### src/rtl/regwin_pkg.sv
// Shared definitions for the register-window spill/fill engine and the register file.
package regwin_pkg;
    localparam int NWINDOWS      = 8;
    localparam int REG_BASE      = 16;
    localparam int WORDS_PER_WIN = 16;
    localparam int FRAME_BYTES   = 64;

    typedef enum logic [2:0] {
        ST_IDLE,
        ST_SPILL_RD,
        ST_SPILL_WR,
        ST_FILL_RD,
        ST_FILL_WR
    } state_e;

    // Window index arithmetic, (w + k) mod n; k may be negative.
    function automatic logic [2:0] win_wrap(input logic [2:0] w, input int k, input int n);
        int s;
        s = (int'(w) + k) % n;
        if (s < 0) s = s + n;
        return 3'(s);
    endfunction
endpackage

### src/rtl/window_spill_fill_if.sv
// Decode-side, register-window and data-memory signals of the spill/fill engine.
interface window_spill_fill_if #(parameter int NWINDOWS = 8);
    logic                Save;
    logic                Restore;
    logic                Busy;
    logic                Error;
    logic [2:0]          CWP;
    logic [NWINDOWS-1:0] RE;
    logic [4:0]          RfAddr;
    logic [31:0]         RfRdata;
    logic [31:0]         RfWdata;
    logic                RfWE;
    logic                MemReq;
    logic                MemWr;
    logic [31:0]         MemAddr;
    logic [31:0]         MemWdata;
    logic [31:0]         MemRdata;
    logic                MemAck;

    modport master (
        output Save, Restore, RfRdata, MemRdata, MemAck,
        input  Busy, Error, CWP, RE, RfAddr, RfWdata, RfWE,
               MemReq, MemWr, MemAddr, MemWdata
    );

    modport slave (
        input  Save, Restore, RfRdata, MemRdata, MemAck,
        output Busy, Error, CWP, RE, RfAddr, RfWdata, RfWE,
               MemReq, MemWr, MemAddr, MemWdata
    );
endinterface

### src/rtl/window_onehot.sv
// Window index to one-hot enable decoder, shared with the register file.
module window_onehot #(
    parameter int N = 8,
    parameter int W = 3
) (
    input  logic [W-1:0] idx,
    output logic [N-1:0] onehot
);
    generate
        for (genvar gi = 0; gi < N; gi++) begin : g_dec
            assign onehot[gi] = (idx == W'(gi));
        end
    endgenerate
endmodule

### src/rtl/window_spill_fill.sv
// SPARC register-window bookkeeping with a word-serial spill/fill engine
// moving registers 16..31 between the register window and data memory.
module window_spill_fill
    import regwin_pkg::*;
#(
    parameter int          NWINDOWS   = regwin_pkg::NWINDOWS,
    parameter logic [31:0] SPILL_BASE = 32'h0000_F000,
    parameter int          MAX_DEPTH  = 255
) (
    input  logic Clk,
    input  logic Rst_n,
    window_spill_fill_if.slave bus
);
    localparam int DEPTH_W = $clog2(MAX_DEPTH + 1);

    state_e              state_q, state_d;
    logic [2:0]          cwp_q, cwp_d;
    logic [2:0]          can_save_q, can_save_d;
    logic [2:0]          can_restore_q, can_restore_d;
    logic [DEPTH_W-1:0]  depth_q, depth_d;
    logic [31:0]         spill_ptr_q, spill_ptr_d;
    logic [3:0]          idx_q, idx_d;
    logic [2:0]          win_q, win_d;
    logic                busy_q, busy_d;
    logic                error_q, error_d;
    logic                rf_we_q, rf_we_d;
    logic                mem_req_q, mem_req_d;
    logic                mem_wr_q, mem_wr_d;
    logic [31:0]         mem_addr_q, mem_addr_d;
    logic [31:0]         mem_wdata_q, mem_wdata_d;
    logic [31:0]         rf_wdata_q, rf_wdata_d;
    logic [2:0]          re_idx;
    logic [NWINDOWS-1:0] re_onehot;

    always_comb begin
        state_d       = state_q;
        cwp_d         = cwp_q;
        can_save_d    = can_save_q;
        can_restore_d = can_restore_q;
        depth_d       = depth_q;
        spill_ptr_d   = spill_ptr_q;
        idx_d         = idx_q;
        win_d         = win_q;
        error_d       = 1'b0;
        mem_addr_d    = mem_addr_q;
        mem_wdata_d   = mem_wdata_q;
        rf_wdata_d    = rf_wdata_q;

        case (state_q)
            ST_IDLE: begin
                if (bus.Save && bus.Restore) begin
                    error_d = 1'b1;
                end else if (bus.Save) begin
                    if (can_save_q != 3'd0) begin
                        cwp_d         = win_wrap(cwp_q, -1, NWINDOWS);
                        can_save_d    = can_save_q - 3'd1;
                        can_restore_d = can_restore_q + 3'd1;
                    end else if (depth_q == DEPTH_W'(MAX_DEPTH)) begin
                        error_d = 1'b1;
                    end else begin
                        // Oldest resident window sits two beyond the current one.
                        win_d   = win_wrap(cwp_q, 2, NWINDOWS);
                        idx_d   = 4'd0;
                        state_d = ST_SPILL_RD;
                    end
                end else if (bus.Restore) begin
                    if (can_restore_q != 3'd0) begin
                        cwp_d         = win_wrap(cwp_q, 1, NWINDOWS);
                        can_restore_d = can_restore_q - 3'd1;
                        can_save_d    = can_save_q + 3'd1;
                    end else if (depth_q != '0) begin
                        spill_ptr_d = spill_ptr_q - 32'(FRAME_BYTES);
                        win_d       = win_wrap(cwp_q, 1, NWINDOWS);
                        idx_d       = 4'd0;
                        state_d     = ST_FILL_RD;
                    end else begin
                        error_d = 1'b1;
                    end
                end
            end
            ST_SPILL_RD: begin
                mem_wdata_d = bus.RfRdata;
                state_d     = ST_SPILL_WR;
            end
            ST_SPILL_WR: begin
                if (bus.MemAck) begin
                    if (idx_q == 4'(WORDS_PER_WIN - 1)) begin
                        spill_ptr_d = spill_ptr_q + 32'(FRAME_BYTES);
                        depth_d     = depth_q + DEPTH_W'(1);
                        cwp_d       = win_wrap(cwp_q, -1, NWINDOWS);
                        state_d     = ST_IDLE;
                    end else begin
                        idx_d   = idx_q + 4'd1;
                        state_d = ST_SPILL_RD;
                    end
                end
            end
            ST_FILL_RD: begin
                if (bus.MemAck) begin
                    rf_wdata_d = bus.MemRdata;
                    state_d    = ST_FILL_WR;
                end
            end
            ST_FILL_WR: begin
                if (idx_q == 4'(WORDS_PER_WIN - 1)) begin
                    depth_d = depth_q - DEPTH_W'(1);
                    cwp_d   = win_wrap(cwp_q, 1, NWINDOWS);
                    state_d = ST_IDLE;
                end else begin
                    idx_d   = idx_q + 4'd1;
                    state_d = ST_FILL_RD;
                end
            end
            default: state_d = ST_IDLE;
        endcase

        // Registered strobes are derived from the state being entered.
        busy_d    = (state_d != ST_IDLE);
        mem_req_d = (state_d == ST_SPILL_WR) || (state_d == ST_FILL_RD);
        mem_wr_d  = (state_d == ST_SPILL_WR);
        rf_we_d   = (state_d == ST_FILL_WR);
        if (mem_req_d) begin
            mem_addr_d = spill_ptr_d + {26'd0, idx_d, 2'b00};
        end
    end

    always_ff @(posedge Clk or negedge Rst_n) begin
        if (!Rst_n) begin
            state_q       <= ST_IDLE;
            cwp_q         <= 3'd0;
            can_save_q    <= 3'(NWINDOWS - 2);
            can_restore_q <= 3'd0;
            depth_q       <= '0;
            spill_ptr_q   <= SPILL_BASE;
            idx_q         <= 4'd0;
            win_q         <= 3'd0;
            busy_q        <= 1'b0;
            error_q       <= 1'b0;
            rf_we_q       <= 1'b0;
            mem_req_q     <= 1'b0;
            mem_wr_q      <= 1'b0;
            mem_addr_q    <= 32'd0;
            mem_wdata_q   <= 32'd0;
            rf_wdata_q    <= 32'd0;
        end else begin
            state_q       <= state_d;
            cwp_q         <= cwp_d;
            can_save_q    <= can_save_d;
            can_restore_q <= can_restore_d;
            depth_q       <= depth_d;
            spill_ptr_q   <= spill_ptr_d;
            idx_q         <= idx_d;
            win_q         <= win_d;
            busy_q        <= busy_d;
            error_q       <= error_d;
            rf_we_q       <= rf_we_d;
            mem_req_q     <= mem_req_d;
            mem_wr_q      <= mem_wr_d;
            mem_addr_q    <= mem_addr_d;
            mem_wdata_q   <= mem_wdata_d;
            rf_wdata_q    <= rf_wdata_d;
        end
    end

    assign re_idx = (state_q == ST_IDLE) ? cwp_q : win_q;

    window_onehot #(.N(NWINDOWS), .W(3)) u_re_dec (
        .idx    (re_idx),
        .onehot (re_onehot)
    );

    assign bus.RE       = re_onehot;
    assign bus.RfAddr   = (state_q == ST_IDLE) ? 5'd0 : 5'(REG_BASE) + {1'b0, idx_q};
    assign bus.Busy     = busy_q;
    assign bus.Error    = error_q;
    assign bus.CWP      = cwp_q;
    assign bus.RfWE     = rf_we_q;
    assign bus.RfWdata  = rf_wdata_q;
    assign bus.MemReq   = mem_req_q;
    assign bus.MemWr    = mem_wr_q;
    assign bus.MemAddr  = mem_addr_q;
    assign bus.MemWdata = mem_wdata_q;
endmodule

### src/flat_wrapper.sv
// flat-port wrapper written by rule: the top's interface ports become plain ports
module window_spill_fill_flat import regwin_pkg::*;
#(
    parameter int          NWINDOWS   = regwin_pkg::NWINDOWS,
    parameter logic [31:0] SPILL_BASE = 32'h0000_F000,
    parameter int          MAX_DEPTH  = 255
)
  (Clk, Rst_n, bus_Save, bus_Restore, bus_RfRdata, bus_MemRdata, bus_MemAck, bus_Busy, bus_Error, bus_CWP, bus_RE, bus_RfAddr, bus_RfWdata, bus_RfWE, bus_MemReq, bus_MemWr, bus_MemAddr, bus_MemWdata);
  window_spill_fill_if #(.NWINDOWS(NWINDOWS)) bus_i ();
  input  logic Clk;
  input  logic Rst_n;
  input wire logic [$bits(bus_i.Save)-1:0] bus_Save;
  input wire logic [$bits(bus_i.Restore)-1:0] bus_Restore;
  input wire logic [$bits(bus_i.RfRdata)-1:0] bus_RfRdata;
  input wire logic [$bits(bus_i.MemRdata)-1:0] bus_MemRdata;
  input wire logic [$bits(bus_i.MemAck)-1:0] bus_MemAck;
  output wire logic [$bits(bus_i.Busy)-1:0] bus_Busy;
  output wire logic [$bits(bus_i.Error)-1:0] bus_Error;
  output wire logic [$bits(bus_i.CWP)-1:0] bus_CWP;
  output wire logic [$bits(bus_i.RE)-1:0] bus_RE;
  output wire logic [$bits(bus_i.RfAddr)-1:0] bus_RfAddr;
  output wire logic [$bits(bus_i.RfWdata)-1:0] bus_RfWdata;
  output wire logic [$bits(bus_i.RfWE)-1:0] bus_RfWE;
  output wire logic [$bits(bus_i.MemReq)-1:0] bus_MemReq;
  output wire logic [$bits(bus_i.MemWr)-1:0] bus_MemWr;
  output wire logic [$bits(bus_i.MemAddr)-1:0] bus_MemAddr;
  output wire logic [$bits(bus_i.MemWdata)-1:0] bus_MemWdata;
  assign bus_i.Save = bus_Save;
  assign bus_i.Restore = bus_Restore;
  assign bus_i.RfRdata = bus_RfRdata;
  assign bus_i.MemRdata = bus_MemRdata;
  assign bus_i.MemAck = bus_MemAck;
  assign bus_Busy = bus_i.Busy;
  assign bus_Error = bus_i.Error;
  assign bus_CWP = bus_i.CWP;
  assign bus_RE = bus_i.RE;
  assign bus_RfAddr = bus_i.RfAddr;
  assign bus_RfWdata = bus_i.RfWdata;
  assign bus_RfWE = bus_i.RfWE;
  assign bus_MemReq = bus_i.MemReq;
  assign bus_MemWr = bus_i.MemWr;
  assign bus_MemAddr = bus_i.MemAddr;
  assign bus_MemWdata = bus_i.MemWdata;
  window_spill_fill #(.NWINDOWS(NWINDOWS), .SPILL_BASE(SPILL_BASE), .MAX_DEPTH(MAX_DEPTH)) u_core (.Clk(Clk), .Rst_n(Rst_n), .bus(bus_i));
endmodule
### config.mk
export PLATFORM = ihp-sg13g2
export DESIGN_NAME = window_spill_fill_flat
export DESIGN_NICKNAME = d
export VERILOG_FILES = /design/src/rtl/regwin_pkg.sv /design/src/rtl/window_spill_fill_if.sv /design/src/rtl/window_onehot.sv /design/src/rtl/window_spill_fill.sv /design/src/flat_wrapper.sv
export SDC_FILE = /design/constraint.sdc
export NUM_CORES = 1
export LEC_CHECK = 0
export BUFFER_PORTS_ARGS = -buffer_cell sg13g2_buf_4
export CAP_MARGIN = 20
export CORE_UTILIZATION = 56
export DETAILED_ROUTE_END_ITERATION = 10
export PLACE_DENSITY = 0.92
export RECOVER_POWER = 100
export SETUP_SLACK_MARGIN = 0.4
export SYNTH_ARGS = -nofsm -noshare
export SYNTH_HDL_FRONTEND = slang
export SYNTH_SLANG_ARGS = --single-unit
### constraint.sdc
create_clock -name Clk -period 3.85 [get_ports Clk]
set_clock_uncertainty 0.1 [all_clocks]
set_input_delay 0.1925 -clock Clk [delete_from_list [all_inputs] [get_ports Clk]]
set_output_delay 0.1925 -clock Clk [all_outputs]
set_load 0.02 [all_outputs]
==> results.md, run 1 <==
* Nets at 987
* DRC Markers at 0
* Final worst slack at 1.37 ns
* Slew Viols, Final at 0
* Measured slew at the worst slew-check pin at 0.643 ns
* CP Capture Type: register
* Worst slew margin at 74.4%
* Worst Hold Class: in -> reg
* Tapcells at 0
* Largest net degree at the start of global routing at 17
* Clock Latency Late Sink at 0.38 ns
* Fmax at 0.403 GHz
* Worst EP required at 3.99 ns
* Max-fanout violation count at 1
* GRT overflow at 0
* Row count at 39
* Slowest CP cell: nor4_1
* Clk pin slew, worst setup/hold paths at 0.03 ns
* Fraction of layout cells with a size suffix above 1 at 12.5%
* Worst r2r src: u_core.state_q[0]
* Num Clock Sinks at 150
* # setup viols final at 0
* Final core occ at 77.4%
* Number of global-route vias before repair at 6145
* Leading area contributor after synthesis: dfrbpq_1
* CP Class: reg -> reg
* Top-area cell type share of the netlist area at 58.3%
* Hold Violations, Final at 0
* Post-route cell area at 17100 sq um
* Status: complete, but fails checks
* Total global routing track utilization at 12.1%
* Total number of vias at 5944
* Initial Util at 57.1%
* Syn_area_per_cell at 20.7 sq um
* # diodes at 0
* RSZ-0062 raised after global routing: false
* Main combinational cell family by area after synthesis: simple AND/OR/NAND/NOR gates
* Largest cells by area after synthesis: dfrbpq_1, mux2_1, xnor2_1
* DIE AREA at 34200 sq um
* Compound-cell area share of the yosys netlist at 5.12%
* Hold_sp: bus_Restore
* Core ar. at 22100 sq um
* Crit start category: register
* Chip height at 185 microns
* Vias per inst at 6.42
* Postcts setup bufs at 0
* YS warnings at 1
* Seq cells post-synth at 150
* R2R setup slack at 1.37 ns
* Most common cell after layout, fill and taps aside: buf_1
* Final period utilization at 64.5%
* Initial drt markers at 454
* Leakage at 481 nW
* Power density cells at 393 nW/um^2
* I/O Buffers at 183
* Multi-input gate area at 4820 sq um
* Drt total wl at 30500 microns
* Most common cell on crit path: mux2_1
* GPL Wtd Cong at 0.558
* CTS HTree Levels at 5
* Bufs on Longest Clock Path at 3
* Area added between synthesis and finish at 35.4%
* Hold-critical path depth at 5
* CP cell instances: buf_1, nor3_1, inv_1, nor4_1, nand4_1, mux2_1, xnor2_1, mux2_1
* Failing checks: fanout limit
* Clock root buffer: buf_8
* Layout fillers at 809
* Register area at 7350 sq um
* Reg-to-reg critical path endpoint: u_core.bus.MemAddr[19]
* DPL Wire Length at 20600 microns
* Largest stage delay, worst path at 0.56 ns
* Worst Path Max Fanout at 8
* Final hold slack at 0.0452 ns
* WHS Endpoint: u_core.bus.Error
* Post-synthesis simple-gate area fraction at 14.0%
* Cells after Synth at 608
* Netlist cell types at 32
* Global-route wire length before repair at 46400 microns
* Peak supply drop at 6.89 mV
* CTS tree: built
* Post-synthesis xor/xnor area fraction at 5.76%
* Post-synthesis sequential area ratio at 58.3%
* Mux share of post-synthesis cell area at 13.5%
* Setup TNS at 0 ns
* Mapped Area at 12600 sq um
* Number of CTS-inserted buffers at 49
* Most frequent cells in the layout: buf_1, dfrbpq_1, mux2_1
* Fin crit period at 2.48 ns
* Placed instance area at 15300 sq um
* Die width at 185 microns
* First-pass iteration count of the detailed router at 4
* WP data arrival at 2.63 ns
* I/O pins at 186
* Setup Slack @ Placement at 1.71 ns
* Initial antenna violation count at 0
* Max cap viols at 0
* Worst R2R Path Depth at 8
* Final ANT Viol Nets at 0
* Wire per inst at 32.9 microns
## worst max-delay path by stage
stage / startpoint / end / slack (ns) / cells after the start
5_1_grt: u_core.state_q[0] / u_core.bus.MemAddr[19] / 1.16 / 8
3_5_place_dp: u_core.can_restore_q[0] / u_core.bus.MemAddr[22] / 1.71 / 9
2_1_floorplan: bus_Save / u_core.bus.MemAddr[10] / 2.28 / 9
3_3_place_gp: u_core.state_q[0] / u_core.bus.MemAddr[19] / 1.82 / 11
4_1_cts: u_core.can_restore_q[0] / u_core.bus.MemAddr[24] / 1.70 / 9
6_report: u_core.state_q[0] / u_core.bus.MemAddr[19] / 1.37 / 8
## report_power, final
part / total [mW] / internal, mW / switching, mW
clock: 1.79 / 1.24 / 0.553
sequential: 3.10 / 2.85 / 0.254
combinational: 1.82 / 0.775 / 1.04
## logic make-up (layout without fill, tap and decap cells)
family,after synthesis,in the layout
xor gates and xnor gates,50,50
muxes,94,94
buffers and inverters,57,374
other,1,2
DFF,150,150
and+or+nand+nor,189,189
AOI/OAI and AO/OA,67,67
## per-layer routing
layer   vias up  track usage, %  wire length, microns
Metal1     2869               -                     -
Metal2     2842            32.6                 17000
Metal3      233            16.7                 12100
Metal4        0           0.812                  1430
Metal5        -               0                     0
## cell usage after synthesis (all sizes together)
master	number
dfrbpq	150
mux2	94
nor2	48
buf	43
xnor2	27
o21ai	25
a21oi	24
xor2	23
nand2	21
nor3	19
and2	17
a22oi	16
inv	14
nand3	13
nand4	12
nor4	10
nand2b	9
and3	8
nor2b	7
or2	6
or3	6
and4	5
nand3b	5
or4	3
a21o	1
a221oi	1
tielo	1
## metrics by stage
stage	std cells	power [mW]
floorplan	609	4.19
global placement	802	5.03
detailed placement	802	5.12
CTS	926	6.97
global route	926	6.97
finish	926	6.71
## critical path: cells and delay by family, from the launching register on
| kind | cells | cell delay (ns) |
|---|---|---|
| xor+xnor | 1 | 0.13 |
| simple gates | 3 | 1.23 |
| mux | 2 | 0.33 |
| buf+inv | 2 | 0.37 |
| flops | 1 | 0.19 |
## cell type report
class / count / share of cell area (%)
sequential: 150 / 43.0
clock inverter: 10 / 0.319
tie: 2 / 0.0850
inverter: 14 / 0.446
multi-input combinational: 400 / 28.2
clock buffer: 49 / 8.81
timing repair buffer: 301 / 19.1
## registers in the layout (all words and copies together) (netlist names)
register / count
u_core.bus.Busy: 1
u_core.bus.CWP: 3
u_core.bus.Error: 1
u_core.bus.MemAddr: 30
u_core.bus.MemReq: 1
u_core.bus.MemWdata: 32
u_core.bus.MemWr: 1
u_core.bus.RfWE: 1
u_core.bus.RfWdata: 32
u_core.can_restore_q: 3
u_core.can_save_q: 3
u_core.depth_q: 8
u_core.idx_q: 4
u_core.spill_ptr_q: 26
u_core.state_q: 1
u_core.win_q: 3
## repair_timing
action,in CTS,in global routing
hold buffers,65,0
gates resized for setup,0,0
endpoints found under the hold margin,66,0
endpoints found under the setup margin,0,0
Power figures use the tool's default switching activity.
==> run 2, diff against run 1 <==
--- a/config.mk
+++ b/config.mk
@@ -7,9 +7,9 @@
 export LEC_CHECK = 0
 export BUFFER_PORTS_ARGS = -buffer_cell sg13g2_buf_4
 export CAP_MARGIN = 20
-export CORE_UTILIZATION = 56
+export CORE_UTILIZATION = 54
 export DETAILED_ROUTE_END_ITERATION = 10
-export PLACE_DENSITY = 0.92
+export PLACE_DENSITY = 0.89
 export RECOVER_POWER = 100
 export SETUP_SLACK_MARGIN = 0.4
 export SYNTH_ARGS = -nofsm -noshare
==> constraint.sdc (replaced) <==
create_clock -name Clk -period 2.5 [get_ports Clk]
set_clock_uncertainty 0.1 [all_clocks]
set_input_delay 0.125 -clock Clk [delete_from_list [all_inputs] [get_ports Clk]]
set_output_delay 0.125 -clock Clk [all_outputs]
set_load 0.02 [all_outputs]
==> run 2 against run 1 <==
Net effect: the flow still finishes with violations (fanout limit); sequential power rose by 53%; worst setup slack got worse by 0.98 ns; sequential cell count did not move; combinational power rose by 51%; clock-buffer cell count did not move; first-iteration DRC count fell by 7.7%; total power rose by 52%; critical path depth rose by 1.
==> results.md, run 2 (synthesis gave the netlist of run 1 again) <==
* Metal2 WL at 15800 microns (was 17000 microns)
* Drt total wl at 28500 microns (was 30500 microns)
* CP Capture Type: register (unchanged)
* Status: complete, but fails checks (unchanged)
* Peak supply drop at 15.3 mV (was 6.89 mV)
* Initial drt markers at 419 (was 454)
* Final period utilization at 84.3% (was 64.5%)
* Clock root buffer: buf_8 (unchanged)
* Max-fanout violation count at 1 (unchanged)
* I/O Buffers at 183 (unchanged)
* Crit. Startpoint: u_core.state_q[0] (unchanged)
* CTS tree: built (unchanged)
* Measured slew at the worst slew-check pin at 0.404 ns (was 0.643 ns)
* Initial Util at 54.8% (was 57.1%)
* Global-route wire length before repair at 43800 microns (was 46400 microns)
* Number of CTS-inserted buffers at 49 (unchanged)
* Fmax at 0.474 GHz (was 0.403 GHz)
* Row count at 40 (was 39)
* Nets at 996 (was 987)
* Area added between synthesis and finish at 36.2% (was 35.4%)
* Hold_sp: bus_Save (was bus_Restore)
* Max cap viols at 0 (unchanged)
* Worst r2r src: u_core.state_q[0] (unchanged)
* Clk pin slew, worst setup/hold paths at 0.03 ns (about the same)
* Power density cells at 594 nW/um^2 (was 393 nW/um^2)
* Number of global-route vias before repair at 5992 (was 6145)
* Final core occ at 74.7% (was 77.4%)
* Clock Latency Late Sink at 0.37 ns (was 0.38 ns)
* Worst slew margin at 83.9% (was 74.4%)
* Bufs on Longest Clock Path at 3 (unchanged)
* R2R setup slack at 0.39 ns (was 1.37 ns)
* Most common cell after layout, fill and taps aside: buf_1 (unchanged)
* Register area at 7350 sq um (unchanged)
* Tapcells at 0 (unchanged)
* DRC Markers at 0 (unchanged)
* Core ar. at 23000 sq um (was 22100 sq um)
* Fin crit period at 2.11 ns (was 2.48 ns)
* First-pass iteration count of the detailed router at 4 (unchanged)
* GRT overflow at 0 (unchanged)
* Slew Viols, Final at 0 (unchanged)
* Layout fillers at 889 (was 809)
* Total global routing track utilization at 10.8% (was 12.1%)
* DIE AREA at 35300 sq um (was 34200 sq um)
* Worst Path Max Fanout at 8 (unchanged)
* RSZ-0062 raised after global routing: false (unchanged)
* Worst EP required at 2.65 ns (was 3.99 ns)
* Chip height at 188 microns (was 185 microns)
* Crit start category: register (unchanged)
* Num Clock Sinks at 150 (unchanged)
* Failing checks: fanout limit (unchanged)
* # setup viols final at 0 (unchanged)
* WP data arrival at 2.26 ns (was 2.63 ns)
* Largest net degree at the start of global routing at 17 (unchanged)
* Initial antenna violation count at 0 (unchanged)
* Setup TNS at 0 ns (unchanged)
* Vias per inst at 6.19 (was 6.42)
* # diodes at 0 (unchanged)
* Most frequent cells in the layout: buf_1, dfrbpq_1, mux2_1 (unchanged)
* Final ANT Viol Nets at 0 (unchanged)
* Wire per inst at 30.5 microns (was 32.9 microns)
* GPL Wtd Cong at 0.572 (was 0.558)
* Total number of vias at 5790 (was 5944)
* Hold Violations, Final at 0 (unchanged)
* DPL Wire Length at 20300 microns (was 20600 microns)
* Fraction of layout cells with a size suffix above 1 at 12.7% (was 12.5%)
* I/O pins at 186 (unchanged)
* Routed length on Metal4 at 994 microns (was 1430 microns)
* CP Class: reg -> reg (unchanged)
* Multi-input gate area at 4830 sq um (was 4820 sq um)
* Leakage at 527 nW (was 481 nW)
* CTS HTree Levels at 5 (unchanged)
* Worst Hold Class: in -> reg (unchanged)
* DR WL Metal3 at 11700 microns (was 12100 microns)
* Die width at 188 microns (was 185 microns)
[run 2: changes by cell type in the layout (fill, tap and decap cells not counted), sizes merged]
cell	before	now
buf	285	292
dlygate4sd3	65	67
[run 2: timing repair]
item | 4_1_cts | 5_1_grt
hold buffers | 67 | 0
resized for setup | 0 | 4
setup buffers | 1 | 3
pin swaps | 1 | 1
setup endpoints to repair | 5 | 17
endpoints found under the hold margin | 69 | 0
gates cloned | 0 | 0
[run 2: cell type report]
| type | count | share of cell area (%) |
|---|---|---|
| Sequential cell | 150 | 42.8 |
| Multi-Input combinational cell | 400 | 28.1 |
| Timing Repair Buffer | 310 | 19.5 |
| Clock buffer | 49 | 8.76 |
| Inverter | 14 | 0.444 |
| Clock inverter | 10 | 0.317 |
| Tie cell | 2 | 0.0845 |
[run 2: path summary, 6_finish.rpt]
path                                     endpoint  cells past startpoint
setup reg to reg           u_core.bus.MemAddr[20]                      9
setup / recovery           u_core.bus.MemAddr[20]                      9
max in group asynchronous       u_core.depth_q[2]                      5
hold reg to reg              u_core.can_save_q[2]                      1
min in group asynchronous       u_core.bus.MemReq                      2
hold / removal                   u_core.bus.Error                      4
[run 2: metrics by stage]
stage          cells  setup WS, ns  power, mW  cell area (sq um)  hold slack (ns)
6_report         935         0.391       10.2              17200           0.0387
5_1_grt          935         0.231       10.6              17200           0.0437
2_1_floorplan    609         0.934       6.46              12600            0.122
3_3_place_gp     805         0.605       7.75              15400            0.168
3_5_place_dp     805         0.411       7.88              15400            0.174
4_1_cts          932         0.479       10.7              18000           0.0182
[run 2: critical path, stage by stage (launching register included)]
cell and delay (ns):
dfrbpq_1 0.19, buf_1 0.16, nor3_1 0.24, inv_1 0.21, nor4_1 0.21, buf_1 0.19
nand4_1 0.23, o21ai_1 0.16, xor2_1 0.20, mux2_1 0.13
[run 2: power by group]
| part | internal, mW | switching (mW) |
|---|---|---|
| Sequential | 4.39 | 0.348 |
| Combinational | 1.20 | 1.54 |
| Clock | 1.91 | 0.824 |
[run 2: per-layer routing]
layer / share of wire (%) / GRT usage [%] / up-vias
Metal1: - / - / 2880
Metal2: 55 / 29.2 / 2738
Metal3: 41 / 15.3 / 170
Metal4: 3.5 / 0.0754 / 2
Metal5: 0.018 / 0 / -
